==> src/rtl/ball_centroid_if.sv <==
// Pixel-stream and result signals between the detector, ball_centroid and the VGA side.
// The master modport is the upstream/observer side; the slave modport is ball_centroid itself.
interface ball_centroid_if;
    logic        h_sync;
    logic        v_sync;
    logic [9:0]  h_value;
    logic [8:0]  v_value;
    logic        white_pixel;
    logic [23:0] video_in;
    logic        marker_en;
    logic [23:0] video_out;
    logic [9:0]  centre_x;
    logic [8:0]  centre_y;
    logic        centre_valid;
    logic        centre_update;
    logic [18:0] pixel_count;
    logic        overrun;

    modport master (
        output h_sync, v_sync, h_value, v_value, white_pixel, video_in, marker_en,
        input  video_out, centre_x, centre_y, centre_valid, centre_update, pixel_count, overrun
    );

    modport slave (
        input  h_sync, v_sync, h_value, v_value, white_pixel, video_in, marker_en,
        output video_out, centre_x, centre_y, centre_valid, centre_update, pixel_count, overrun
    );
endinterface

==> src/rtl/ball_centroid.sv <==
// Accumulates qualifying pixel coordinates per frame, divides during vertical blanking
// to find the object centre, and overlays a "+" marker at that centre on the video.
//
// state | meaning
// IDLE  | waiting for a frame end
// LOAD  | operands latched, check pixel count against MIN_PIXELS
// DIV_X | restoring division sum_x / cnt, one quotient bit per cycle
// DIV_Y | restoring division sum_y / cnt, one quotient bit per cycle
// DONE  | publish results, pulse centre_update
module ball_centroid #(
    parameter int unsigned ARM          = 8,
    parameter logic [23:0] MARKER_COLOR = 24'h00FF00,
    parameter int unsigned MIN_PIXELS   = 16,
    parameter int unsigned SUM_W        = 28
) (
    input logic            ball_clock,
    input logic            reset_n,
    ball_centroid_if.slave bus
);
    localparam int unsigned CNT_W = 19;
    localparam int unsigned BIT_W = $clog2(SUM_W);
    localparam logic signed [10:0] ARM_S = 11'(ARM);

    typedef enum logic [2:0] {IDLE, LOAD, DIV_X, DIV_Y, DONE} state_t;

    state_t state_q, state_d;

    logic             v_sync_dly_q, v_sync_dly_d;
    logic [SUM_W-1:0] sum_x_q, sum_x_d, sum_y_q, sum_y_d;
    logic [CNT_W-1:0] cnt_q, cnt_d;
    logic [SUM_W-1:0] op_x_q, op_x_d, op_y_q, op_y_d;
    logic [CNT_W-1:0] op_cnt_q, op_cnt_d;
    logic [SUM_W-1:0] rem_q, rem_d, quot_q, quot_d;
    logic [9:0]       qx_q, qx_d;
    logic [BIT_W-1:0] bit_q, bit_d;
    logic [9:0]       centre_x_q, centre_x_d;
    logic [8:0]       centre_y_q, centre_y_d;
    logic             centre_valid_q, centre_valid_d;
    logic [CNT_W-1:0] pixel_count_q, pixel_count_d;
    logic             overrun_q, overrun_d;
    logic [23:0]      video_out_q, video_out_d;

    logic             frame_end, qual, busy, bit_tc, cnt_ok, centre_update;
    logic [SUM_W:0]   rem_shift;
    logic [SUM_W-1:0] div_ext, rem_sub, rem_next, quot_next;
    logic             ge;
    logic signed [10:0] dx, dy;
    logic             marker;

    assign frame_end = ~bus.v_sync & v_sync_dly_q;
    assign qual      = bus.h_sync & bus.v_sync & bus.white_pixel;
    assign bit_tc    = (bit_q == '0);
    assign cnt_ok    = (op_cnt_q >= CNT_W'(MIN_PIXELS));

    // One restoring-division step; the remainder always stays below the divisor,
    // so SUM_W-bit modular subtraction is exact whenever ge is set.
    always_comb begin
        rem_shift = {rem_q, quot_q[SUM_W-1]};
        div_ext   = {{(SUM_W-CNT_W){1'b0}}, op_cnt_q};
        ge        = (rem_shift >= {1'b0, div_ext});
        rem_sub   = rem_shift[SUM_W-1:0] - div_ext;
        rem_next  = ge ? rem_sub : rem_shift[SUM_W-1:0];
        quot_next = {quot_q[SUM_W-2:0], ge};
    end

    always_ff @(posedge ball_clock or negedge reset_n) begin
        if (!reset_n) state_q <= IDLE;
        else          state_q <= state_d;
    end

    always_comb begin
        state_d = state_q;
        case (state_q)
            IDLE:    if (frame_end) state_d = LOAD;
            LOAD:    state_d = cnt_ok ? DIV_X : DONE;
            DIV_X:   if (bit_tc) state_d = DIV_Y;
            DIV_Y:   if (bit_tc) state_d = DONE;
            DONE:    state_d = IDLE;
            default: state_d = IDLE;
        endcase
    end

    always_comb begin
        busy          = (state_q != IDLE);
        centre_update = (state_q == DONE);
    end

    always_comb begin
        v_sync_dly_d   = bus.v_sync;
        sum_x_d        = sum_x_q;
        sum_y_d        = sum_y_q;
        cnt_d          = cnt_q;
        op_x_d         = op_x_q;
        op_y_d         = op_y_q;
        op_cnt_d       = op_cnt_q;
        rem_d          = rem_q;
        quot_d         = quot_q;
        qx_d           = qx_q;
        bit_d          = bit_q;
        centre_x_d     = centre_x_q;
        centre_y_d     = centre_y_q;
        centre_valid_d = centre_valid_q;
        pixel_count_d  = pixel_count_q;
        overrun_d      = frame_end & busy;

        if (frame_end) begin
            sum_x_d = '0;
            sum_y_d = '0;
            cnt_d   = '0;
            if (!busy) begin
                op_x_d   = sum_x_q;
                op_y_d   = sum_y_q;
                op_cnt_d = cnt_q;
            end
        end else if (qual) begin
            sum_x_d = sum_x_q + {{(SUM_W-10){1'b0}}, bus.h_value};
            sum_y_d = sum_y_q + {{(SUM_W-9){1'b0}}, bus.v_value};
            cnt_d   = cnt_q + CNT_W'(1);
        end

        case (state_q)
            LOAD: begin
                rem_d  = '0;
                quot_d = op_x_q;
                bit_d  = BIT_W'(SUM_W - 1);
            end
            DIV_X: begin
                rem_d  = rem_next;
                quot_d = quot_next;
                bit_d  = bit_q - BIT_W'(1);
                if (bit_tc) begin
                    qx_d   = quot_next[9:0];
                    rem_d  = '0;
                    quot_d = op_y_q;
                    bit_d  = BIT_W'(SUM_W - 1);
                end
            end
            DIV_Y: begin
                rem_d  = rem_next;
                quot_d = quot_next;
                bit_d  = bit_q - BIT_W'(1);
            end
            DONE: begin
                pixel_count_d = op_cnt_q;
                if (cnt_ok) begin
                    centre_x_d     = qx_q;
                    centre_y_d     = quot_q[8:0];
                    centre_valid_d = 1'b1;
                end else begin
                    centre_valid_d = 1'b0;
                end
            end
            default: ;
        endcase
    end

    // Overlay reads the live centre; it only changes in DONE, which is during blanking.
    always_comb begin
        dx     = $signed({1'b0, bus.h_value}) - $signed({1'b0, centre_x_q});
        dy     = $signed({2'b0, bus.v_value}) - $signed({2'b0, centre_y_q});
        marker = bus.marker_en & centre_valid_q & bus.h_sync & bus.v_sync &
                 (((dy == 11'sd0) && (dx >= -ARM_S) && (dx <= ARM_S)) ||
                  ((dx == 11'sd0) && (dy >= -ARM_S) && (dy <= ARM_S)));
        video_out_d = marker ? MARKER_COLOR : bus.video_in;
    end

    always_ff @(posedge ball_clock or negedge reset_n) begin
        if (!reset_n) begin
            v_sync_dly_q   <= 1'b0;
            sum_x_q        <= '0;
            sum_y_q        <= '0;
            cnt_q          <= '0;
            op_x_q         <= '0;
            op_y_q         <= '0;
            op_cnt_q       <= '0;
            rem_q          <= '0;
            quot_q         <= '0;
            qx_q           <= '0;
            bit_q          <= '0;
            centre_x_q     <= '0;
            centre_y_q     <= '0;
            centre_valid_q <= 1'b0;
            pixel_count_q  <= '0;
            overrun_q      <= 1'b0;
            video_out_q    <= '0;
        end else begin
            v_sync_dly_q   <= v_sync_dly_d;
            sum_x_q        <= sum_x_d;
            sum_y_q        <= sum_y_d;
            cnt_q          <= cnt_d;
            op_x_q         <= op_x_d;
            op_y_q         <= op_y_d;
            op_cnt_q       <= op_cnt_d;
            rem_q          <= rem_d;
            quot_q         <= quot_d;
            qx_q           <= qx_d;
            bit_q          <= bit_d;
            centre_x_q     <= centre_x_d;
            centre_y_q     <= centre_y_d;
            centre_valid_q <= centre_valid_d;
            pixel_count_q  <= pixel_count_d;
            overrun_q      <= overrun_d;
            video_out_q    <= video_out_d;
        end
    end

    assign bus.video_out     = video_out_q;
    assign bus.centre_x      = centre_x_q;
    assign bus.centre_y      = centre_y_q;
    assign bus.centre_valid  = centre_valid_q;
    assign bus.centre_update = centre_update;
    assign bus.pixel_count   = pixel_count_q;
    assign bus.overrun       = overrun_q;
endmodule

==> src/flat_wrapper.sv <==
// flat-port wrapper written by rule: the top's interface ports become plain ports
module ball_centroid_flat 
#(
    parameter int unsigned ARM          = 8,
    parameter logic [23:0] MARKER_COLOR = 24'h00FF00,
    parameter int unsigned MIN_PIXELS   = 16,
    parameter int unsigned SUM_W        = 28
)
  (ball_clock, reset_n, bus_h_sync, bus_v_sync, bus_h_value, bus_v_value, bus_white_pixel, bus_video_in, bus_marker_en, bus_video_out, bus_centre_x, bus_centre_y, bus_centre_valid, bus_centre_update, bus_pixel_count, bus_overrun);
  ball_centroid_if bus_i ();
  input logic ball_clock;
  input logic reset_n;
  input wire logic [$bits(bus_i.h_sync)-1:0] bus_h_sync;
  input wire logic [$bits(bus_i.v_sync)-1:0] bus_v_sync;
  input wire logic [$bits(bus_i.h_value)-1:0] bus_h_value;
  input wire logic [$bits(bus_i.v_value)-1:0] bus_v_value;
  input wire logic [$bits(bus_i.white_pixel)-1:0] bus_white_pixel;
  input wire logic [$bits(bus_i.video_in)-1:0] bus_video_in;
  input wire logic [$bits(bus_i.marker_en)-1:0] bus_marker_en;
  output wire logic [$bits(bus_i.video_out)-1:0] bus_video_out;
  output wire logic [$bits(bus_i.centre_x)-1:0] bus_centre_x;
  output wire logic [$bits(bus_i.centre_y)-1:0] bus_centre_y;
  output wire logic [$bits(bus_i.centre_valid)-1:0] bus_centre_valid;
  output wire logic [$bits(bus_i.centre_update)-1:0] bus_centre_update;
  output wire logic [$bits(bus_i.pixel_count)-1:0] bus_pixel_count;
  output wire logic [$bits(bus_i.overrun)-1:0] bus_overrun;
  assign bus_i.h_sync = bus_h_sync;
  assign bus_i.v_sync = bus_v_sync;
  assign bus_i.h_value = bus_h_value;
  assign bus_i.v_value = bus_v_value;
  assign bus_i.white_pixel = bus_white_pixel;
  assign bus_i.video_in = bus_video_in;
  assign bus_i.marker_en = bus_marker_en;
  assign bus_video_out = bus_i.video_out;
  assign bus_centre_x = bus_i.centre_x;
  assign bus_centre_y = bus_i.centre_y;
  assign bus_centre_valid = bus_i.centre_valid;
  assign bus_centre_update = bus_i.centre_update;
  assign bus_pixel_count = bus_i.pixel_count;
  assign bus_overrun = bus_i.overrun;
  ball_centroid #(.ARM(ARM), .MARKER_COLOR(MARKER_COLOR), .MIN_PIXELS(MIN_PIXELS), .SUM_W(SUM_W)) u_core (.ball_clock(ball_clock), .reset_n(reset_n), .bus(bus_i));
endmodule
==> config.mk <==
export PLATFORM = asap7
export DESIGN_NAME = ball_centroid_flat
export DESIGN_NICKNAME = d
export VERILOG_FILES = /design/src/rtl/ball_centroid_if.sv /design/src/rtl/ball_centroid.sv /design/src/flat_wrapper.sv
export SDC_FILE = /design/constraint.sdc
export NUM_CORES = 1
export LEC_CHECK = 0
export BUFFER_PORTS_ARGS = -buffer_cell BUFx2_ASAP7_75t_R
export CAP_MARGIN = 20
export CORE_ASPECT_RATIO = 1.4
export CORE_MARGIN = 0.75
export CORE_UTILIZATION = 35
export CORNER = TC
export CTS_BUF_LIST = BUFx8_ASAP7_75t_R
export CTS_CLUSTER_SIZE = 24
export DETAILED_ROUTE_END_ITERATION = 8
export GPL_TIMING_DRIVEN = 0
export PLACE_DENSITY = 0.63
export SLEW_MARGIN = 20
export SYNTH_ARGS = -nofsm -noshare
export SYNTH_HDL_FRONTEND = slang
export SYNTH_SLANG_ARGS = --single-unit
==> constraint.sdc <==
# times in ps, capacitances in fF
create_clock -name ball_clock -period 710 [get_ports ball_clock]
set_clock_uncertainty 15 [all_clocks]
set_input_delay 106.5 -clock ball_clock [delete_from_list [all_inputs] [get_ports ball_clock]]
set_output_delay 106.5 -clock ball_clock [all_outputs]
set_load 2 [all_outputs]
* Word level (Yosys, flattened, before mapping)
Index checks and enable logic that the tools add are counted.
Operators by class: $lt $le $gt $ge 6, equality and inequality tests 7, mux-type cells 20, bitwise operators 10, add/sub/neg operators 7, reduce and logical (&&, ||, !) cells 16
Operators by type and width (count):
- 28-bit 2-to-1 mux | 7
- 28-bit one-hot mux with 3 select lines | 2
- 19-bit 2-to-1 mux | 2
- 29-bit by 19-bit >= comparator with 1-bit output | 1
- 28-bit by 10-bit adder with 28-bit output | 1
- 28-bit by 9-bit adder with 28-bit output | 1
- 28-bit by 19-bit subtractor with 28-bit output | 1
- 24-bit 2-to-1 mux | 1
- 11-bit by 4-bit >= comparator with 1-bit output (second input constant) | 2
- 11-bit by 5-bit <= comparator with 1-bit output (second input constant) | 2
- 11-bit zero test | 2
- 19-bit by 1-bit adder with 19-bit output (second input constant) | 1
- 19-bit by 5-bit >= comparator with 1-bit output (second input constant) | 1
- 5-bit one-hot mux with 3 select lines | 1
- 3-bit 2-to-1 mux | 4
- 3-bit one-hot mux with 4 select lines | 1
- 10-bit by 10-bit subtractor with 11-bit output | 1
- 9-bit by 9-bit subtractor with 10-bit output | 1
- 1-bit AND | 8
- 3-bit by 2-bit equality test with 1-bit output (second input constant) | 2
- 2-bit by 1-bit inequality test with 1-bit output (second input constant) | 3
- 2-bit AND reduction | 3
- 3-bit nonzero test | 2
- 5-bit zero test | 1
- other kinds (11) | 15
Storage, ports and cells: output and inout bits 65, register bits after elaboration 289

* Longest topological paths before layout
Gate-level depths: netlist (run 1).
word-level depth 7, gate-level depth with buffers 20, mapped depth without buffers 20

* Least setup slack after synthesis (run 1)
No wires, ideal clock.
kind in2reg, start point input port bus_v_value[0], end point register u_core.sum_y_q[27], arrival time 762.2 ps, buffers on the path 1, path slack -85.9 ps, stages 20, cells stage by stage BUFx2 AND2x2 FAx1 MAJx2 MAJx2 MAJx2 MAJx2 INVx1 MAJx2 MAJx2 FAx1 OR5x1 OR4x1 OR3x1 OR4x1 OR3x1 OR4x1 OR3x1 XOR2x2 AND2x2
Between the ends: word-level cells in the longest chain between the ends 3
RTL lines:
- start, declared | RTL line flat_wrapper.sv:16 | input wire logic [$bits(bus_i.v_value)-1:0] bus_v_value;
- 28-bit by 9-bit adder with 28-bit output | RTL line ball_centroid.sv:117 | sum_y_d = sum_y_q + {{(SUM_W-9){1'b0}}, bus.v_value};
- 28-bit 2-to-1 mux | RTL line ball_centroid.sv:115 | end else if (qual) begin
- 28-bit 2-to-1 mux | RTL line ball_centroid.sv:106 | if (frame_end) begin
- end signal, assigned | RTL line ball_centroid.sv:189 | sum_y_q <= sum_y_d;
- end, declared | RTL line ball_centroid.sv:29 | logic [SUM_W-1:0] sum_x_q, sum_x_d, sum_y_q, sum_y_d;
Every way passes these cells. The select of a mux whose other input is x is not followed. A chain may end at the register's enable or synchronous reset.

* Worst setup path in the final report (run 1)
start point register u_core.sum_y_q[0], end point register u_core.sum_y_q[27]
Between the ends: word-level cells in the longest chain between the ends 3
RTL lines (RTL line):
- 28-bit by 9-bit adder with 28-bit output | ball_centroid.sv:117
- 28-bit 2-to-1 mux | ball_centroid.sv:115
- 28-bit 2-to-1 mux | ball_centroid.sv:106
Every way passes these cells. The select of a mux whose other input is x is not followed.

==> impl_metrics.py, run 1 <==
metrics = {
    "drt": {
        "m2Wirelength_um": 1990,
        "via_per_inst": 7.41,
        "drt_iter0_drc": 342,
        "vias": 17678,
        "wl_um": 5880,
        "routed-wl-m3_um": 3340,
        "drcViolationCount": 0,
        "drtAntennaViolNets": 0,
        "drtPass1Iterations": 6,
        "detail_route.wl_per_cell_um": 2.46,
        "wl_m4_um": 390,
    },
    "power_and_ir_drop": {
        "p_leak_nw": 201,
        "p_per_area_nw_per_um2": 8720,
        "power.total_w": 0.00250,
        "ir_drop_v": 0.00225,
    },
    "global_route": {
        "grt_first_pass_wirelength_um": 8970,
        "overflow": 0,
        "track_usage": 0.0887,
        "grt_pass1_vias": 16491,
        "grt_max_degree": 85,
    },
    "clock_tree": {
        "htree_levels": 2,
        "clock_path_buffers": 3,
        "cts_sinks": 289,
        "cts_tree": "done",
        "clk_latency_ps": 86,
        "clk_pin_slew_worst_paths_ps": 16,
        "clockRootBuffer": "BUFx8",
        "hold_buffers": 0,
        "numCtsBuffers": 36,
    },
    "cells_and_area": {
        "area_growth_pct": 15.5,
        "fin_area_um2": 287,
        "fillers": 3424,
        "insertedDiodeCount": 0,
        "drive_gt1_frac": 0.324,
        "layout.nets": 2185,
    },
    "sta": {
        "finalSetupViolCount": 2,
        "fmax_ghz": 1.35,
        "period_needed_ps": 738,
        "slew_violations": 0,
        "worst_hold_slack_ps": 15.6,
        "min_period_over_period": 1.04,
        "setup_ws_ps": -28.1,
        "max_slew_margin": 0.599,
        "rsz0062_at_grt": "yes",
        "tightest_slew_ps": 128,
        "hold_viol_final": 0,
    },
    "yosys": {
        "yosysTopAreaCellShare": 0.441,
        "synth.area.top_cells": "DFFASRHQNx1 44%, AND3x1 5.2%, AOI21x1 4.7%, XNOR2x2 3.9%, NAND2x1 3.7%",
        "ys_types": 42,
        "yosysSeqAreaShare": 0.441,
        "ys.flop_type": "DFFASRHQNx1",
        "syn_area_um2": 249,
        "syn_inst": 1690,
        "synth-seq-cells": 289,
        "yosysTopAreaCell": "DFFASRHQNx1",
        "synth_area_per_cell_um2": 0.147,
        "synth_most_common_cell": "DFFASRHQNx1",
        "synth_common_cells": "289 x DFFASRHQNx1, 185 x INVx1, 149 x AND3x1, 109 x BUFx2, 106 x NAND2x1",
        "synth_async_sr_flop_share": 1.00,
        "synth_warnings": 1,
    },
    "floorplanning": {
        "ios": 114,
        "core_area_um2": 705,
        "die_x_um": 24.0,
        "die_area_um2": 794,
        "initial_core_util": 0.352,
        "num_rows": 116,
        "die_h_um": 33.0,
    },
    "worst_setup_path": {
        "worstSetupPathType": "reg -> reg",
        "worstPathRequired_ps": 761,
        "crit_arrival_ps": 790,
        "start_kind": "flip-flop",
        "crit_fanout": 3,
        "critPathCaptureType": "flip-flop",
    },
    "hold_path": {
        "hold_class": "in -> reg",
    },
    "placed_design": {
        "place_ws_ps": -117,
        "dp_hpwl_um": 4480,
        "portBuffers": 99,
        "gp_congestion": 0.586,
        "placed_area_um2": 277,
    },
    "run": {
        "maxCapViolations": 0,
    },
    "run_status": {
        "outcome": "complete, but fails checks",
        "violations": "negative setup slack",
    },
}
## final timing paths
kind                                          startpoint                               endpoint  slack [ps]  cells past startpoint
hold / removal                                bus_v_sync          u_core.v_sync_dly_q$_DFF_PN0_          16                      1
hold reg to reg            u_core.op_x_q[11]$_DFFE_PN0P_          u_core.op_x_q[11]$_DFFE_PN0P_          42                      1
min in group asynchronous                        reset_n         u_core.sum_x_q[15]$_DFFE_PN0P_          16                      1
setup reg to reg           u_core.sum_y_q[0]$_DFFE_PN0P_         u_core.sum_y_q[27]$_DFFE_PN0P_         -28                     20
max in group asynchronous                        reset_n  u_core.bus.pixel_count[4]$_DFFE_PN0P_         468                      3
setup / recovery           u_core.sum_y_q[0]$_DFFE_PN0P_         u_core.sum_y_q[27]$_DFFE_PN0P_         -28                     20
## placed cells by master, fill, tap and decap left out, drive strengths merged, types with 20 or more instances in the layout
master	netlist	final
INV	185	198
TIEHI	1	289
XOR2	40	40
OA21	78	78
AO21	76	76
OAI21	49	49
OR2	30	30
AND2	82	82
OR4	23	23
OA211	26	26
OR3	55	55
OA222	25	25
AND4	21	21
NAND2	114	114
AOI21	101	101
DFFASRHQN	289	289
AND3	149	149
BUF	114	277
MAJ	38	38
NOR2	20	20
AO32	29	29
XNOR2	61	61
## per-layer routing
metal,GRT usage,part of all wire,vias up
M3,0.210,0.57,941
M4,0.0151,0.066,155
M7,0,0,-
M1,-,-,6426
M2,0.181,0.34,10154
M5,0.0196,0.027,2
M6,0,0,0
## sequential cells by signal, summed over array words and instances, names as in the netlist
register	count
u_core.bus.pixel_count	19
u_core.state_q	3
u_core.sum_y_q	28
u_core.cnt_q	19
u_core.qx_q	10
u_core.bus.centre_x	10
u_core.rem_q	28
u_core.bit_q	5
u_core.sum_x_q	28
u_core.quot_q	28
u_core.op_x_q	28
u_core.bus.centre_y	9
u_core.op_cnt_q	19
u_core.bus.video_out	24
u_core.bus.overrun	1
u_core.v_sync_dly_q	1
u_core.bus.centre_valid	1
u_core.op_y_q	28
## per-stage QoR
step           instances  TNS [ps]   util
2_1_floorplan       1978      -106      -
3_3_place_gp        2309      -300  0.391
3_5_place_dp        2312      -340  0.393
4_1_cts             2383     -46.2  0.407
5_1_grt             2386     -70.2  0.407
6_report            2386     -38.7  0.407
## power breakdown
| part | switching [W] | internal [W] | leakage [nW] |
|---|---|---|---|
| Combinational | 0.000616 | 0.000666 | 140 |
| Sequential | 0.000149 | 0.000662 | 48.8 |
| Clock | 0.000179 | 0.000232 | 12.0 |
## worst max-delay path: stages (launching register included)
cell         delay, ps
DFFASRHQNx1         65
INVx2               15
AND2x4              21
FAx1                22
MAJx2               36
MAJx2               31
MAJx2               31
MAJx2               31
INVx2                9
MAJx2               24
MAJx2               29
FAx1                24
OR5x1               63
OR4x1               48
OR3x1               39
OR4x1               45
OR3x1               34
OR4x1               40
OR3x1               38
XOR2x2              36
AND2x2              19
## kinds of logic after synthesis
logic type / after synthesis / share of synthesized area
buffers and inverters: 299 / 0.0665
AND/OR/NAND/NOR: 520 / 0.192
flip-flops: 289 / 0.441
adder cells (fa/ha/maj): 43 / 0.0242
AO/OA/AOI/OAI: 437 / 0.211
XOR/XNOR: 101 / 0.0652
other: 1 / 0.000176
## area by class of cell
cell class                      instances  area, um2  share of cell area
Buffer                                114       8.63              0.0301
Clock buffer                           48       8.40              0.0292
Clock inverter                         13      0.714             0.00249
Inverter                              185       8.14              0.0283
Multi-Input combinational cell       1101        123               0.427
Sequential cell                       289        110               0.382
Tap cell                              232       6.77              0.0236
Tie cell                              289       12.6              0.0440
Timing Repair Buffer                  115       9.77              0.0340
## timing repair
item                                    CTS  global route
setup buffers                            10             3
pin swaps                                14            11
gates resized for setup                   2             0
endpoints found under the setup margin    5             3
No activity file was read; power rests on OpenSTA's default activity.
==> inputs of run 2 (changes only) <==
TNS_END_PERCENT = 20   (was not set)
==> impl_metrics.py, run 2 (synthesized netlist as in run 1, its figures left out) <==
metrics = {
    "cells_and_area": {
        "insertedDiodeCount": 0,
        "layout.nets": 2183,
        "fin_cells": 2386,
        "fin_area_um2": 288,
        "final_cell_mix": "289 x DFFASRHQNx1, 289 x TIEHIx1, 206 x BUFx2",
        "area_growth_pct": 15.7,
        "drive_gt1_frac": 0.323,
    },
    "worst_setup_path": {
        "crit_arrival_ps": 789,
        "reg2reg_from": "u_core.sum_y_q[0]$_DFFE_PN0P_",
        "worstPathRequired_ps": 762,
        "start_kind": "flip-flop",
        "rr_worst_depth": 20,
        "r2r-end": "u_core.sum_y_q[27]$_DFFE_PN0P_",
        "reg2reg_setup_slack_ps": -28,
        "worstSetupPathType": "reg -> reg",
        "crit_fanout": 3,
        "critPathCaptureType": "flip-flop",
    },
    "sta": {
        "hold_viol_final": 0,
        "finalSetupViolCount": 2,
        "tightest_slew_ps": 139,
        "worst_hold_slack_ps": 7.07,
        "setup_ws_ps": -27.6,
        "min_period_over_period": 1.04,
        "rsz0062_at_grt": "yes",
        "fmax_ghz": 1.36,
        "max_slew_margin": 0.565,
        "slew_violations": 0,
        "period_needed_ps": 738,
    },
    "drt": {
        "drtPass1Iterations": 4,
        "drt_iter0_drc": 413,
        "detail_route.wl_per_cell_um": 2.45,
        "wl_um": 5860,
        "via_per_inst": 7.50,
        "drcViolationCount": 0,
        "drtAntennaViolNets": 0,
        "vias": 17905,
    },
    "global_route": {
        "track_usage": 0.0882,
        "use_m2": 0.183,
        "grt.m3_usage": 0.206,
        "grt_first_pass_wirelength_um": 8930,
        "grt_max_degree": 80,
        "grt_busiest_layer": "M3",
        "grt_pass1_vias": 16425,
        "grt_use_m4": 0.0131,
        "overflow": 0,
    },
    "power_and_ir_drop": {
        "p_per_area_nw_per_um2": 8750,
        "ir_drop_v": 0.00244,
        "p_leak_nw": 201,
    },
    "placed_design": {
        "gp_congestion": 0.582,
        "placed_cells": 2313,
        "placed_area_um2": 277,
        "portBuffers": 99,
        "dp_hpwl_um": 4470,
    },
    "clock_tree": {
        "htree_levels": 2,
        "cts_sinks": 289,
        "clk_latency_ps": 85,
        "clk_pin_slew_worst_paths_ps": 16,
        "cts_tree": "done",
        "numCtsBuffers": 36,
        "hold_buffers": 0,
        "clock_path_buffers": 3,
        "clockRootBuffer": "BUFx8",
    },
    "hold_path": {
        "hold_class": "in -> async",
    },
    "run": {
        "maxCapViolations": 0,
    },
    "run_status": {
        "violations": "negative setup slack",
        "outcome": "complete, but fails checks",
    },
    "floorplanning": {
        "initial_core_util": 0.352,
        "die_h_um": 33.0,
        "die_x_um": 24.0,
        "num_rows": 116,
        "die_area_um2": 794,
        "core_area_um2": 705,
        "ios": 114,
    },
}
==> run 2: cell types whose count changed in the layout (fill, tap and decap cells not counted), sizes merged <==
cell	change
INV	-1
BUF	+1
==> run 2: area by class of cell <==
type,count,area (um2)
tie,289,12.6
sequential,289,110
tap,232,6.77
timing repair buffer,113,9.94
buffer,114,8.63
clock buffer,51,8.92
multi-input combinational,1101,123
fill,3412,418
inverter,185,8.14
clock inverter,12,0.612
==> run 2: report_power, final <==
group,leakage (nW),switching (W),internal [W]
Clock,12.6,0.000179,0.000245
Combinational,140,0.000616,0.000667
Sequential,48.8,0.000148,0.000662
==> run 2: worst max-delay path, stage by stage, from the launching register on <==
cell and delay (ps):
DFFASRHQNx1 65, INVx2 15, AND2x4 20, FAx1 21, MAJx2 35, MAJx2 30, MAJx2 30, MAJx2 31
INVx2 9, MAJx2 24, MAJx2 27, FAx1 25, OR5x1 64, OR4x1 48, OR3x1 38, OR4x1 47
OR3x1 36, OR4x1 40, OR3x1 39, XOR2x2 36, AND2x2 19
==> run 2: repair_timing <==
action,4_1_cts,5_1_grt
setup buffers,8,2
endpoints found under the setup margin,5,3
endpoints found under the hold margin,0,0
resized for setup,2,0
pin swaps,15,11
==> run 2: stage by stage <==
step                      power [W]  worst slack (ps)  setup TNS, ps   util
after floorplan             0.00190             -61.5           -107      -
after global placement      0.00207              -112           -300  0.391
after detailed placement    0.00209              -117           -334  0.393
after CTS                   0.00252             -30.5          -44.7  0.408
after global routing        0.00260             -37.3          -63.2  0.408
final                       0.00252             -27.6          -39.1  0.408
==> run 2: layer usage <==
metal / up-vias / routed length [um]
M4: 180 / 392
M1: 6424 / -
M2: 10330 / 2000
M6: 4 / 1
M3: 960 / 3250
M7: - / 11
M5: 7 / 197
==> run 2: how the worst max path moves through the flow <==
stage | from | endpoint | slack, ps | depth (start not counted)
global route | u_core.sum_y_q[0]$_DFFE_PN0P_ | u_core.sum_y_q[27]$_DFFE_PN0P_ | -37 | 20
CTS | u_core.sum_y_q[0]$_DFFE_PN0P_ | u_core.sum_y_q[27]$_DFFE_PN0P_ | -30 | 20
floorplan | bus_v_value[0] | u_core.sum_y_q[27]$_DFFE_PN0P_ | -62 | 20
finish | u_core.sum_y_q[0]$_DFFE_PN0P_ | u_core.sum_y_q[27]$_DFFE_PN0P_ | -28 | 20
global placement | bus_v_value[0] | u_core.sum_y_q[27]$_DFFE_PN0P_ | -112 | 20
detailed placement | bus_v_value[0] | u_core.sum_y_q[27]$_DFFE_PN0P_ | -117 | 20
==> inputs of run 3 (changes only) <==
MAX_ROUTING_LAYER = M5   (was not set)
==> impl_metrics.py, run 3 (synthesized netlist as in run 1, its figures left out) <==
metrics = {
    "drt": {
        "wl_um": 5860,
        "drt_iter0_drc": 422,
        "drcViolationCount": 0,
        "vias": 17656,
        "drtAntennaViolNets": 0,
        "drtPass1Iterations": 4,
        "via_per_inst": 7.40,
        "detail_route.wl_per_cell_um": 2.46,
    },
    "clock_tree": {
        "clock_path_buffers": 3,
        "clockRootBuffer": "BUFx8",
        "numCtsBuffers": 36,
        "clk_latency_ps": 85,
        "clk_pin_slew_worst_paths_ps": 16,
        "hold_buffers": 0,
        "htree_levels": 2,
        "cts_tree": "done",
        "cts_sinks": 289,
    },
    "sta": {
        "tightest_slew_ps": 145,
        "setup_ws_ps": -26.8,
        "worst_hold_slack_ps": 7.43,
        "hold_viol_final": 0,
        "rsz0062_at_grt": "yes",
        "finalSetupViolCount": 2,
        "max_slew_margin": 0.546,
        "slew_violations": 0,
        "period_needed_ps": 737,
        "min_period_over_period": 1.04,
        "fmax_ghz": 1.36,
    },
    "global_route": {
        "track_usage": 0.115,
        "grt_first_pass_wirelength_um": 8950,
        "grt_max_degree": 80,
        "grt_pass1_vias": 16351,
        "overflow": 0,
    },
    "worst_setup_path": {
        "crit_arrival_ps": 788,
        "critPathCaptureType": "flip-flop",
        "path_common_cell": "MAJx2",
        "worstPathRequired_ps": 761,
        "start_kind": "flip-flop",
        "path_cells": "INVx2, AND2x4, FAx1, MAJx2, MAJx2, MAJx2, MAJx2, INVx2, MAJx2, MAJx2, FAx1, OR5x1, OR4x1, OR3x1, OR4x1, OR3x1, OR4x1, OR3x1, XOR2x2, AND2x2",
        "worstSetupPathType": "reg -> reg",
        "cp_slowest_cell": "DFFASRHQNx1",
        "crit_fanout": 3,
        "max_stage_delay_ps": 65,
        "reg2reg_setup_slack_ps": -27,
    },
    "cells_and_area": {
        "insertedDiodeCount": 0,
        "layout.nets": 2183,
        "fillers": 3412,
        "fin_area_um2": 288,
        "multiInputGateArea_um2": 123,
        "drive_gt1_frac": 0.323,
        "regArea_um2": 110,
        "area_growth_pct": 15.7,
        "final_cell_mix": "289 x DFFASRHQNx1, 289 x TIEHIx1, 206 x BUFx2",
    },
    "hold_path": {
        "hold_class": "in -> async",
    },
    "placed_design": {
        "placed_area_um2": 277,
        "dp_hpwl_um": 4470,
        "gp_congestion": 0.649,
        "portBuffers": 99,
    },
    "power_and_ir_drop": {
        "ir_drop_v": 0.00244,
        "p_per_area_nw_per_um2": 8740,
        "p_leak_nw": 201,
    },
    "floorplanning": {
        "die_h_um": 33.0,
        "num_rows": 116,
        "initial_core_util": 0.352,
        "die_area_um2": 794,
        "die_x_um": 24.0,
        "ios": 114,
        "core_area_um2": 705,
    },
    "run": {
        "maxCapViolations": 0,
    },
    "run_status": {
        "violations": "negative setup slack",
        "outcome": "complete, but fails checks",
    },
}
run 3: cell counts in the layout (fill, tap and decap cells not counted):
No cell type changed its count.
run 3: what timing repair did:
| action | CTS | global route |
|---|---|---|
| gates resized for setup | 2 | 0 |
| gates cloned | 0 | 0 |
| endpoints found under the setup margin | 5 | 3 |
| pin swaps | 15 | 11 |
| setup buffers | 8 | 2 |
run 3: final timing paths:
path / cells after the start / endpoint / from
min in group ball_clock: 1 / u_core.v_sync_dly_q$_DFF_PN0_ / bus_v_sync
max reg2reg: 20 / u_core.sum_y_q[27]$_DFFE_PN0P_ / u_core.sum_y_q[0]$_DFFE_PN0P_
min: 1 / u_core.sum_x_q[15]$_DFFE_PN0P_ / reset_n
max in group asynchronous: 4 / u_core.bus.video_out[17]$_DFF_PN0_ / reset_n
min reg2reg: 1 / u_core.quot_q[21]$_DFFE_PN0P_ / u_core.quot_q[20]$_DFFE_PN0P_
max: 20 / u_core.sum_y_q[27]$_DFFE_PN0P_ / u_core.sum_y_q[0]$_DFFE_PN0P_
run 3: power breakdown:
part | total [W] | internal [W] | leakage (nW) | switching (W)
Combinational | 0.00128 | 0.000667 | 140 | 0.000615
Sequential | 0.000810 | 0.000662 | 48.8 | 0.000149
Clock | 0.000424 | 0.000245 | 12.6 | 0.000179
run 3: layout make-up:
cell class | count | area share
clock inverter | 12 | 0.00213
timing repair buffer | 113 | 0.0346
clock buffer | 51 | 0.0310
buffer | 114 | 0.0300
sequential | 289 | 0.381
tie | 289 | 0.0439
multi-input combinational | 1101 | 0.426
tap | 232 | 0.0235
inverter | 185 | 0.0283
run 3: routing by layer:
| layer | track usage | up-vias | routed length [um] |
|---|---|---|---|
| M4 | 0.0127 | 159 | 343 |
| M3 | 0.209 | 822 | 3290 |
| M5 | 0.0195 | 0 | 182 |
| M2 | 0.184 | 10251 | 2040 |
| M6 | - | 0 | 0 |
| M1 | - | 6424 | - |
| M7 | - | - | 0 |
run 3: per-stage QoR:
step / setup TNS (ps) / instances / power [W] / utilization / setup slack (ps)
after floorplan: -107 / 1978 / 0.00190 / - / -61.5
after global placement: -301 / 2309 / 0.00207 / 0.391 / -112
after detailed placement: -335 / 2313 / 0.00209 / 0.393 / -117
after CTS: -45.0 / 2384 / 0.00252 / 0.408 / -30.6
after global routing: -63.3 / 2386 / 0.00260 / 0.408 / -37.4
final: -37.4 / 2386 / 0.00252 / 0.408 / -26.8
run 3: critical path: cells and delay by family (launching register included):
kind                       cells  cell delay, ps
DFF                            1              65
and+or+nand+nor                9             352
xor gates and xnor gates       1              36
buffers and inverters          2              24
adders and majority gates      8             224
